## src/rtl/ram8_bank.sv

```systemverilog
// ram8_bank
//
// Eight-word by 16-bit register bank. This is the storage stage that feeds
// the 8-way 16-bit read multiplexer in the HACK memory hierarchy.
//
// A one-hot demux of `load` by `address` enables exactly one word register
// per cycle. All eight words are exported on `words` for the downstream
// read mux. `out` is the locally muxed word[address].
//
// The bank also provides:
//   - a synchronous bulk clear, and
//   - a sticky per-word written-status vector, used by the RAM64/RAM512
//     controllers above this bank.
//
// Ports:
//   clk          rising-edge clock for all state
//   rst_n        synchronous active-low reset
//   in           write data, stored bit-exact
//   address      word select for both write and read
//   load         write strobe; word[address] <= in at the next edge
//   clear        synchronous clear of all words and status; beats load
//   out          word[address], combinational, no read latency
//   words        all words concatenated, word 0 in bits [WIDTH-1:0]
//   written      bit k set once word k is loaded since last reset/clear
//   any_written  OR-reduction of written
//
// Edge priority: reset, then clear, then load, then hold.
// There is no write-through: during a write cycle, out still shows the
// old word. The new value appears after the edge.

module ram8_bank #(
    parameter int WIDTH = 16,
    parameter int DEPTH = 8
) (
    input  logic                   clk,
    input  logic                   rst_n,
    input  logic [WIDTH-1:0]       in,
    input  logic [2:0]             address,
    input  logic                   load,
    input  logic                   clear,
    output logic [WIDTH-1:0]       out,
    output logic [WIDTH*DEPTH-1:0] words,
    output logic [DEPTH-1:0]       written,
    output logic                   any_written
);

    // Word storage and sticky status.
    logic [WIDTH-1:0] word_q [DEPTH];
    logic [DEPTH-1:0] written_q;

    // One-hot register enables. At most one bit is set per cycle.
    logic [DEPTH-1:0] load_en;

    // 3-to-8 demux of the load strobe.
    always_comb begin
        load_en = '0;
        if (load) begin
            load_en[address] = 1'b1;
        end
    end

    // Storage update.
    // Reset and clear both zero everything; a load in the same cycle is
    // dropped. Writing 0 still marks the word as written, because status
    // tracks the strobe rather than the data.
    always_ff @(posedge clk) begin
        if (!rst_n) begin
            for (int k = 0; k < DEPTH; k++) begin
                word_q[k] <= '0;
            end
            written_q <= '0;
        end else if (clear) begin
            for (int k = 0; k < DEPTH; k++) begin
                word_q[k] <= '0;
            end
            written_q <= '0;
        end else begin
            for (int k = 0; k < DEPTH; k++) begin
                if (load_en[k]) begin
                    word_q[k]    <= in;
                    written_q[k] <= 1'b1;
                end
            end
        end
    end

    // Flatten the words for the downstream read mux.
    for (genvar g = 0; g < DEPTH; g++) begin : g_words
        assign words[g*WIDTH +: WIDTH] = word_q[g];
    end

    // 8-way read mux. Purely combinational, so out follows address
    // within the cycle.
    always_comb begin
        out = word_q[address];
    end

    assign written     = written_q;
    assign any_written = |written_q;

endmodule

```

## config.mk

```make
export PLATFORM = asap7
export DESIGN_NAME = ram8_bank
export DESIGN_NICKNAME = d
export VERILOG_FILES = /design/src/rtl/ram8_bank.sv
export SDC_FILE = /design/constraint.sdc
export NUM_CORES = 1
export LEC_CHECK = 0
export BUFFER_PORTS_ARGS = -buffer_cell BUFx2_ASAP7_75t_R
export CORE_AREA = 3 3 17.5 14.1
export CORNER = BC
export CTS_BUF_LIST = BUFx4_ASAP7_75t_R BUFx8_ASAP7_75t_R
export CTS_CLUSTER_SIZE = 14
export DETAILED_ROUTE_END_ITERATION = 6
export DIE_AREA = 0 0 20.5 17.1
export PLACE_DENSITY = 0.86
export SLEW_MARGIN = 10
export SYNTH_ARGS = -nofsm -noshare
export SYNTH_HDL_FRONTEND = slang
export SYNTH_SLANG_ARGS = --single-unit
```

## constraint.sdc

```tcl
# times in ps, capacitances in fF
create_clock -name clk -period 209 [get_ports clk]
set_clock_uncertainty 5 [all_clocks]
set_input_delay 41.8 -clock clk [delete_from_list [all_inputs] [get_ports clk]]
set_output_delay 41.8 -clock clk [all_outputs]
set_load 0.5 [all_outputs]
```

==> impl_results.md, run 1 <==
* Pwr Density at 19500 mW/mm^2
* Clock Power Share at 0.421
* DR WL M4 at 553 um
* Initial core utilization at 0.543
* Mapped Cells at 624
* CP Launch Type: flop
* Global-route wire length before repair at 3.96 mm
* Combinational share of power at 0.094
* Hold_sp: in[6]
* Cell Chain, Critical Path: NAND2x1 > OA211x2 > AO221x1 > OA21x2 > BUFx3
* M3 routed WL at 1.22 mm
* TritonCTS clock tree: done
* Finish-stage setup viols at 17
* Clock Sinks at 136
* Most common cell after layout, fill and taps aside: BUFx2
* Num CTS Buffers at 17
* Clock buffer depth at 2
* Max Clock Freq at 4360 MHz
* Final #Nets at 853
* Design Power at 2.06 mW
* Nature of the critical path endpoint: output pin
* Drt pass-1 iters at 4
* Part of the power in registers at 0.485
* Core area at 156 um^2
* Worst path max stage delay at 41 ps
* Unrepaired setup endpoints after global routing: true
* Fraction of layout cells with a size suffix above 1 at 0.410
* Die H at 17.1 um
* Average wire per standard cell at 3.01 um
* Vias in the first global route at 6443
* Reg2Reg Depth at 3
* Syn Nets at 647
* Post-Route WL at 2.78 mm
* Worst flop-to-flop path startpoint: word_q[4][2]$_SDFFCE_PN0P_
* Antenna violation net count after detailed routing at 0
* Rows at 40
* Syn. warnings at 1
* Die area at 351 um^2
* Status: finished, violations left
* R2R setup slack at 114 ps
* Grt ovf at 0
* Routed vias at 7291
* Gpl congestion at 0.588
* Post-layout util at 0.677
* Leak pwr at 70.4 nW
* Syn Area/Cell at 0.136 um^2
* Internal power at 1.55 mW
* Max Cap Viol at 0
* Total track usage at 0.0920
* Hold Fails Final Rpt at 0
* Required @ worst endpoint at 162 ps
* Layout area overhead at 24.6%
* Peak supply drop at 0.00801 V
* Worst Hold End: word_q[1][6]$_SDFFCE_PN0P_
* Vias/cell at 7.90
* Failing checks: setup timing
* Worst r2r dst: word_q[4][2]$_SDFFCE_PN0P_
* Final number of max-transition violations at 0
* Dpl hpwl at 2.02 mm
* Final Cycle Share at 1.10
* M2 Routed Length at 874 um
* Sw Share at 0.249
* Root Driver: BUFx4
* Hold Crit Class: in -> reg
* Slew headroom at 0.809
* I/O pin count at 176
* Placed insts at 862
* # diodes at 0
* Yosys cell types at 27
* Highest Signal Layer: M5
* Fill cells at 769
* Slew of the pin with the lowest slew margin at 61.0 ps
* Mapped Area at 84.9 um^2
* H-tree depth at 4
* CP max FO at 2
* CP Class: reg -> out
* Port Buffers at 175
* CP arrival at 183 ps
* Final worst setup slack at -20.4 ps
* Seq/Total Area, Yosys at 0.467
* DRT iter0 DRCs at 175
* Minimum hold slack at 9.45 ps
* Hold Path Depth at 3
* Largest net degree at the start of global routing at 63
* Worst skew pair latency at 58 ps
* Tmin final at 229 ps
* DR DRC count at 0
* Net Sw Power at 513 uW
* Seq cells post-synth at 136
* Slowest CP cell: DFFHQNx1
* Most frequent cells in the layout: BUFx2 (173), INVx1 (139), DFFHQNx1 (136)
* Non-filler cells, final at 923
* Die width at 20.5 um
* CTS clock-pin slew for the worst setup and hold paths at 14 ps
* Place WS at -11.2 ps
==> worst max-delay path: cells and delay by family (launching register included) <==
kind | cells | cell delay [ps]
buf+inv | 1 | 13
simple gates | 1 | 7
flops | 1 | 41
compound gates | 3 | 64
==> flip-flops by register name, summed over array words and instances (netlist names) <==
| signal | cells |
|---|---|
| word_q | 128 |
| written | 8 |
==> per-layer routing <==
metal | global-route usage | vias to the layer above
M3 | 0.168 | 729
M6 | 0 | 0
M2 | 0.192 | 3873
M1 | - | 2567
M5 | 0.0276 | 0
M7 | 0 | -
M4 | 0.0660 | 122
==> cells in the mapped netlist <==
| cell | n | area share |
|---|---|---|
| NAND2x1 | 68 | 0.070 |
| AND4x1 | 1 | 0.0012 |
| INVx3 | 1 | 0.00086 |
| AO22x1 | 126 | 0.19 |
| INVx4 | 1 | 0.0010 |
| OR3x1 | 1 | 0.0010 |
| OR4x1 | 15 | 0.018 |
| AND5x1 | 1 | 0.0014 |
| AND4x2 | 4 | 0.0055 |
| AND2x4 | 4 | 0.0069 |
| DFFHQNx1 | 136 | 0.47 |
| BUFx6f | 7 | 0.012 |
| AO22x2 | 2 | 0.0034 |
| AND3x4 | 1 | 0.0024 |
| OR2x2 | 1 | 0.0010 |
| OA211x2 | 63 | 0.087 |
| AND3x1 | 1 | 0.0010 |
| AND3x2 | 2 | 0.0024 |
| BUFx2 | 17 | 0.015 |
| AO21x1 | 8 | 0.0082 |
| AO221x1 | 1 | 0.0017 |
| NOR2x2 | 1 | 0.0017 |
| BUFx3 | 11 | 0.011 |
| OA21x2 | 9 | 0.011 |
| AND2x2 | 1 | 0.0010 |
| INVx1 | 139 | 0.072 |
| BUFx4f | 2 | 0.0027 |
==> timing repair <==
action | in CTS | in global routing
pin swaps | 58 | 34
endpoints found under the setup margin | 17 | 17
setup buffers | 12 | 1
gates resized for setup | 17 | 1
hold buffers | 14 | 2
endpoints found under the hold margin | 100 | 13
==> area by class of cell <==
type | instances | area (um^2) | share of cell area
Multi-Input combinational cell | 310 | 35.6 | 0.336
Clock inverter | 11 | 0.875 | 0.00827
Clock buffer | 21 | 3.53 | 0.0333
Timing Repair Buffer | 224 | 17.6 | 0.166
Sequential cell | 136 | 39.7 | 0.375
Inverter | 141 | 6.24 | 0.0590
Tap cell | 80 | 2.33 | 0.0220
==> power by group through the flow <==
stage                     Clock [mW]  Combinational [mW]  Sequential [mW]
after detailed placement           0               0.177             1.03
after CTS                      0.863               0.190             1.00
after floorplan                    0               0.113             1.03
after global placement             0               0.175             1.03
after global routing           0.896               0.201            0.998
final                          0.867               0.193            0.999
==> kinds of logic (layout without fill, tap and decap cells) <==
family / count (synthesis) / in the layout / synth area share
compound gates: 209 / 209 / 0.305
buf+inv: 178 / 397 / 0.114
flops: 136 / 136 / 0.467
simple gates: 101 / 101 / 0.114
==> worst max path at each step <==
stage	start	end	depth (start not counted)
finish	word_q[5][14]$_SDFFCE_PN0P_	out[14]	5
global placement	address[2]	out[13]	6
floorplan	address[1]	out[3]	6
CTS	word_q[5][14]$_SDFFCE_PN0P_	out[14]	5
global route	word_q[5][14]$_SDFFCE_PN0P_	out[14]	5
detailed placement	address[2]	out[13]	6
==> through the flow <==
| stage | TNS, ps | cell area [um^2] |
|---|---|---|
| after detailed placement | -508 | 98.9 |
| after floorplan | 0 | 84.9 |
| after CTS | -212 | 106 |
| after global placement | -336 | 98.9 |
| final | -200 | 106 |
| after global routing | -304 | 106 |
Note: power is estimated with default switching activity, not from simulation.
==> run 2, diff against run 1 <==
Settings changed: PLACE_DENSITY 0.86 to default, PLACE_DENSITY_LB_ADDON from default to 0.08.
==> run 2 against run 1 <==
  * Critical endpoint is now out[10]
  * Final cell count up 1.3%
  * Register-to-register slack worse by 9 ps
  * First-iteration DRC count up 24%
  * Final area up 1.1%
  * Critical path depth unchanged
  * Core utilization up 0.76 points
  * Clock-buffer cell count up 2
  * The run still ends with setup timing unresolved
  * Via count about the same
  * Flip-flop and latch count unchanged
  * Sequential power about the same
==> impl_results.md, run 2 (synthesis gave the netlist of run 1 again) <==
* Vias/cell at 7.79 (-1.4%)
* Worst path max stage delay at 41 ps (about the same)
* Clock Sinks at 136 (unchanged)
* Dpl hpwl at 2.02 mm (+0.14%)
* CP Launch Type: input port
* Finished layout cell area at 107 um^2 (+1.1%)
* # diodes at 0 (unchanged)
* Hold Fails Final Rpt at 0 (unchanged)
* Cell Chain, Critical Path: BUFx2 > BUFx6f > OA211x2 > OR4x1 > BUFx3
* Slowest CP cell: OA211x2
* Grt ovf at 0 (unchanged)
* DRT iter0 DRCs at 217 (+24%)
* Slew of the pin with the lowest slew margin at 99.3 ps (+38.3 ps)
* Pwr Density at 19300 mW/mm^2 (-0.70%)
* Layout area overhead at 26.0%
* Combinational share of power at 0.096 (+0.002)
* M3 routed WL at 1.21 mm (-0.41%)
* Cell Area, Placed at 99.4 um^2 (+0.59%)
* M2 Routed Length at 938 um (+7.3%)
* Leak pwr at 71.8 nW (+2.0%)
* Gpl congestion at 0.579 (-1.4%)
* Final worst setup slack at -26.6 ps (-6.24 ps)
* Max Cap Viol at 0 (unchanged)
* Fraction of layout cells with a size suffix above 1 at 0.418 (+0.00710)
* Final #Nets at 866 (+1.5%)
* Non-filler cells, final at 935 (+1.3%)
* Unrepaired setup endpoints after global routing: true
* DR DRC count at 0 (unchanged)
* CP Class: in -> out
* Port Buffers at 175 (unchanged)
* Rows at 40 (unchanged)
* Sw Share at 0.236 (-0.0130)
* Status: finished, violations left
* Core area at 156 um^2 (unchanged)
* Final number of max-transition violations at 0 (unchanged)
* Final Cycle Share at 1.13 (+0.0299)
* Post-layout util at 0.685 (+0.00765)
* Total track usage at 0.0924 (+0.000360)
* Required @ worst endpoint at 162 ps (about the same)
* Drt pass-1 iters at 3 (-1)
* I/O pin count at 176 (unchanged)
* Post-Route WL at 2.82 mm (+1.5%)
* Max Clock Freq at 4240 MHz (-2.6%)
* Peak supply drop at 0.00751 V (-6.3%)
* Internal power at 1.58 mW (+2.2%)
* Slew headroom at 0.690 (-0.120)
* CP arrival at 189 ps (+6 ps)
* Num CTS Buffers at 17 (unchanged)
* Routed vias at 7285 (-0.082%)
* CTS clock-pin slew for the worst setup and hold paths at 13 ps (about the same)
* Nature of the critical path endpoint: output pin
* Worst skew pair latency at 57 ps (about the same)
* Clock buffer depth at 2 (unchanged)
* Initial core utilization at 0.543 (unchanged)
* Average wire per standard cell at 3.02 um (+0.17%)
* Finish-stage setup viols at 17 (unchanged)
* H-tree depth at 4 (unchanged)
* CP max FO at 39 (+37)
* Placed insts at 868 (+0.70%)
* Most common cell after layout, fill and taps aside: BUFx2
* Largest register FFs at 128 (unchanged)
* Largest net degree at the start of global routing at 40 (-37%)
* Tmin final at 236 ps (+6.24 ps)
* DR WL M4 at 510 um (-7.8%)
* Part of the power in registers at 0.483 (-0.002)
* Reg with most FFs: word_q
* Die width at 20.5 um (unchanged)
* Antenna violation net count after detailed routing at 0 (unchanged)
* Design Power at 2.07 mW (+0.42%)
* Die H at 17.1 um (unchanged)
* Place WS at -13.7 ps (-2.49 ps)
* Net Sw Power at 489 uW (-4.8%)
* Root Driver: BUFx4
* Clock Power Share at 0.421 (about the same)
* Vias in the first global route at 6295 (-2.3%)
* Fill cells at 825 (+7.3%)
* TritonCTS clock tree: done
* Most frequent cells in the layout: BUFx2 (174), INVx1 (139), DFFHQNx1 (136)
* Global-route wire length before repair at 3.94 mm (-0.48%)
* Hold Crit Class: in -> reg
* Die area at 351 um^2 (unchanged)
* Highest Signal Layer: M5
* Failing checks: setup timing
## run 2: changes by cell type in the layout (fill, tap and decap cells not counted), moves of 2 or more
cell | before | now
BUFx6f | 3 | 10
BUFx3 | 47 | 51
BUFx8 | 19 | 21
INVx2 | 2 | 4
INVx4 | 4 | 2
INVx5 | 2 | 0
## run 2: final cells by class
type                            count  area (um^2)  share of cell area
Timing Repair Buffer              235         18.6               0.174
Clock buffer                       23         3.88              0.0362
Clock inverter                      8        0.539             0.00504
Tap cell                           80         2.33              0.0218
Sequential cell                   136         39.7               0.371
Multi-Input combinational cell    312         35.8               0.334
Inverter                          141         6.24              0.0583
## run 2: stage by stage
stage,hold WS (ps),TNS (ps)
CTS,7.93,-208
finish,8.49,-260
floorplan,39.2,0
detailed placement,40.8,-182
global route,6.13,-303
global placement,40.1,-151
## run 2: worst max-delay path, delay by kind of cell
family,cells,cell delay [ps]
buf+inv,3,50
compound gates,1,41
simple gates,1,27
## run 2: power by group through the flow
stage	clock network, mW	registers (mW)	logic, mW
CTS	0.868	1.00	0.196
detailed placement	0	1.03	0.181
global route	0.899	0.999	0.207
global placement	0	1.03	0.179
finish	0.870	0.999	0.198
floorplan	0	1.03	0.113
## run 2: what timing repair did
action,in CTS,in global routing
setup endpoints to repair,17,17
hold buffers,16,0
cloned,1,1
hold endpoints to repair,104,0
resized for setup,17,0
setup buffers,14,4
pin swaps,74,17
## run 2: worst paths after layout
check | slack, ps | cells after the start | to | from
max | -27 | 5 | out[10] | address[0]
min | 8 | 3 | word_q[4][12]$_SDFFCE_PN0P_ | in[12]
max reg2reg | 106 | 4 | word_q[1][13]$_SDFFCE_PN0P_ | word_q[1][13]$_SDFFCE_PN0P_
min reg2reg | 42 | 2 | word_q[0][3]$_SDFFE_PP0P_ | word_q[0][3]$_SDFFE_PP0P_
## run 2: metal layers
metal | GRT usage | vias up
M7 | 0 | -
M6 | 0 | 0
M5 | 0.0336 | 0
M4 | 0.0652 | 129
M3 | 0.166 | 682
M2 | 0.192 | 3880
M1 | - | 2594
==> run 3, diff against run 2 <==
Settings changed: ABC_AREA from default to 1, CORE_AREA 3 3 17.5 14.1 to 3 3 21.1 16.8, DIE_AREA 0 0 20.5 17.1 to 0 0 24.1 19.8, HOLD_SLACK_MARGIN from default to 6.0.
==> run 3 against run 2 <==
  * Critical path type unchanged
  * Register-to-register slack got worse by 4 ps
  * Clock power decreased by 7.4%
  * Final area increased by 14%
  * Total power up 0.14%
  * Worst hold slack improved by 6.7 ps
  * Non-clock buffer count up 7
  * The run still ends with setup timing unresolved
  * First-iteration DRC count is 55% lower
  * Sequential share of layout area decreased by 4.7 points
  * Via count increased by 6.7%
  * Final cell count grew 22%
  * Setup slack improved by 16 ps
==> impl_results.md, run 3 <==
* Internal power at 1.49 mW (-5.8%)
* Slew of the pin with the lowest slew margin at 88.6 ps (-10.7 ps)
* Reg with most FFs: word_q
* Average wire per standard cell at 2.70 um (-10%)
* Status: finished, violations left
* Required @ worst endpoint at 162 ps (about the same)
* Port Buffers at 175 (unchanged)
* DRT iter0 DRCs at 98 (-55%)
* Most frequent cells in the layout: BUFx2 (159), INVx1 (141), DFFHQNx1 (136)
* Final #Nets at 1054 (+22%)
* Unrepaired setup endpoints after global routing: true
* Drt pass-1 iters at 4 (+1)
* Nature of the critical path endpoint: output pin
* Hold Crit Class: in -> reg
* Syn Area/Cell at 0.122 um^2 (-11%)
* Tmin final at 220 ps (-15.9 ps)
* Design Power at 2.07 mW (+0.14%)
* Final worst setup slack at -10.8 ps (+15.9 ps)
* I/O pin count at 176 (unchanged)
* Peak supply drop at 0.00611 V (-19%)
* Die H at 19.8 um (+16%)
* Hold Fails Final Rpt at 0 (unchanged)
* Top-area cell type share of the netlist area at 0.401 (-0.0656)
* Top FF cell, synth: DFFHQNx1
* Syn Nets at 835 (+29%)
* H-tree depth at 4 (unchanged)
* Layout area overhead at 23.9%
* Worst skew pair latency at 60 ps (+3 ps)
* Global-route wire length before repair at 4.45 mm (+13%)
* Syn. warnings at 1 (unchanged)
* Total track usage at 0.0764 (-0.0160)
* Routed vias at 7776 (+6.7%)
* Leak pwr at 81.9 nW (+14%)
* TritonCTS clock tree: done
* Final number of max-transition violations at 0 (unchanged)
* Combinational share of power at 0.128 (+0.032)
* Antenna violation net count after detailed routing at 0 (unchanged)
* Rows at 50 (+25%)
* Grt ovf at 0 (unchanged)
* Most common cell after layout, fill and taps aside: BUFx2
* Root Driver: BUFx4
* Part of the power in registers at 0.482 (about the same)
* Most frequent cells after synthesis: INVx1 (156), DFFHQNx1 (136), NOR2x1 (122)
* Net Sw Power at 582 uW (+19%)
* Max Clock Freq at 4550 MHz (+7.2%)
* Largest net degree at the start of global routing at 35 (-13%)
* Initial core utilization at 0.406 (-0.138)
* CP Class: in -> out
* CP Launch Type: input port
* DR DRC count at 0 (unchanged)
* Die area at 477 um^2 (+36%)
* Core area at 243 um^2 (+56%)
* Post-Route WL at 3.09 mm (+9.4%)
* Sw Share at 0.281 (+0.0449)
* CTS clock-pin slew for the worst setup and hold paths at 14 ps (about the same)
* Final Cycle Share at 1.05 (-0.0759)
* Mapped Cells at 812 (+30%)
* Gpl congestion at 0.557 (-3.9%)
* Vias/cell at 6.82 (-13%)
* CP arrival at 173 ps (-16 ps)
* Pwr Density at 16900 mW/mm^2 (-13%)
* Hold_sp: in[8]
* Critical Path Source: address[0]
* Cell taking the most area after synthesis: DFFHQNx1
* Seq/Total Area, Yosys at 0.401 (-0.0656)
* Die width at 24.1 um (+18%)
* Setup TNS Final at -105 ps (+155 ps)
* Most frequent cell after synthesis: INVx1
* Finish-stage setup viols at 16 (-1)
* Async SR Flop Fraction at 0 (unchanged)
* # diodes at 0 (unchanged)
* Num CTS Buffers at 17 (unchanged)
* Seq cells post-synth at 136 (unchanged)
* CP max FO at 35 (-10%)
* Worst flop-to-flop path startpoint: word_q[0][15]$_SDFFE_PP0P_
* Clock Sinks at 136 (unchanged)
* Failing checks: setup timing
* Fraction of layout cells with a size suffix above 1 at 0.347 (-0.0708)
* Dpl hpwl at 2.42 mm (+20%)
* Clock buffer depth at 2 (unchanged)
* Area contributors post-synth: DFFHQNx1 (40%), NOR2x1 (11%), AO21x1 (8.5%)
* Yosys cell types at 21 (-22%)
* Max Cap Viol at 0 (unchanged)
* Largest register FFs at 128 (unchanged)
* Clock Power Share at 0.389 (-0.032)
* Slew headroom at 0.723 (+0.0334)
* Vias in the first global route at 6858 (+8.9%)
* Mapped Area at 98.8 um^2 (+16%)
## run 3: changes by cell type after synthesis, moves of 16 or more
cell	delta
AO21x1	+88
AOI211x1	+32
OA211x2	-63
OA21x2	+30
OAI22x1	+16
AO22x1	-126
AND2x2	+17
INVx1	+17
NOR2x1	+122
AOI21x1	+50
## run 3: cell type report
type / instances / area [um^2]
fillers: 1376 / 121
multi-input cells: 474 / 48.4
flip-flops and latches: 136 / 39.7
repair buffers: 242 / 20.3
inverters: 160 / 7.30
well taps: 100 / 2.92
clock buffers: 17 / 2.90
clock inverters: 12 / 0.991
## run 3: final timing paths
check                                      to  slack [ps]  cells past startpoint
hold reg to reg   word_q[1][15]$_SDFFCE_PN0P_          36                      1
setup / recovery                      out[10]         -11                      7
hold / removal     word_q[1][8]$_SDFFCE_PN0P_          15                      3
setup reg to reg   word_q[0][15]$_SDFFE_PP0P_         102                      5
## run 3: per-stage QoR
stage	area (um^2)	setup WS (ps)	util	std cells	hold WS, ps
finish	123	-10.8	0.503	1141	15.2
global route	123	-17.9	0.503	1141	12.4
CTS	121	-10.8	0.498	1131	12.0
detailed placement	116	-3.57	0.476	1090	35.4
global placement	116	-3.78	0.476	1090	35.4
floorplan	98.8	10.8	-	812	33.7
## run 3: worst max-delay path, stage by stage
cell and delay, ps:
BUFx2 19, BUFx6f 23, AND2x2 25, AOI211x1 15, AOI21x1 10, NAND2x1 10, BUFx3 13
## run 3: cells by family (layout without fill, tap and decap cells)
logic type | Yosys count | after routing | synth area share
simple gates | 240 | 240 | 0.223
compound gates | 234 | 234 | 0.266
buf+inv | 202 | 431 | 0.110
flops | 136 | 136 | 0.401
## run 3: layer usage
layer	wire, um	global-route usage	vias up
M1	-	-	2998
M2	1320	0.179	4200
M3	1220	0.127	446
M4	323	0.0386	132
M5	220	0.0327	0
M6	0	0	0
M7	0	0	-
## run 3: what timing repair did
| item | in CTS | in global routing |
|---|---|---|
| gates resized for setup | 31 | 4 |
| setup buffers | 12 | 9 |
| hold buffers | 0 | 0 |
| pin swaps | 19 | 11 |
| gates cloned | 0 | 1 |
| endpoints found under the setup margin | 16 | 16 |
## run 3: power by group through the flow
stage	registers (mW)	logic [mW]	clock network (mW)
6_report	0.999	0.266	0.806
5_1_grt	0.999	0.280	0.841
4_1_cts	1.00	0.265	0.814
3_5_place_dp	1.03	0.259	0
3_3_place_gp	1.03	0.259	0
2_1_floorplan	1.03	0.179	0
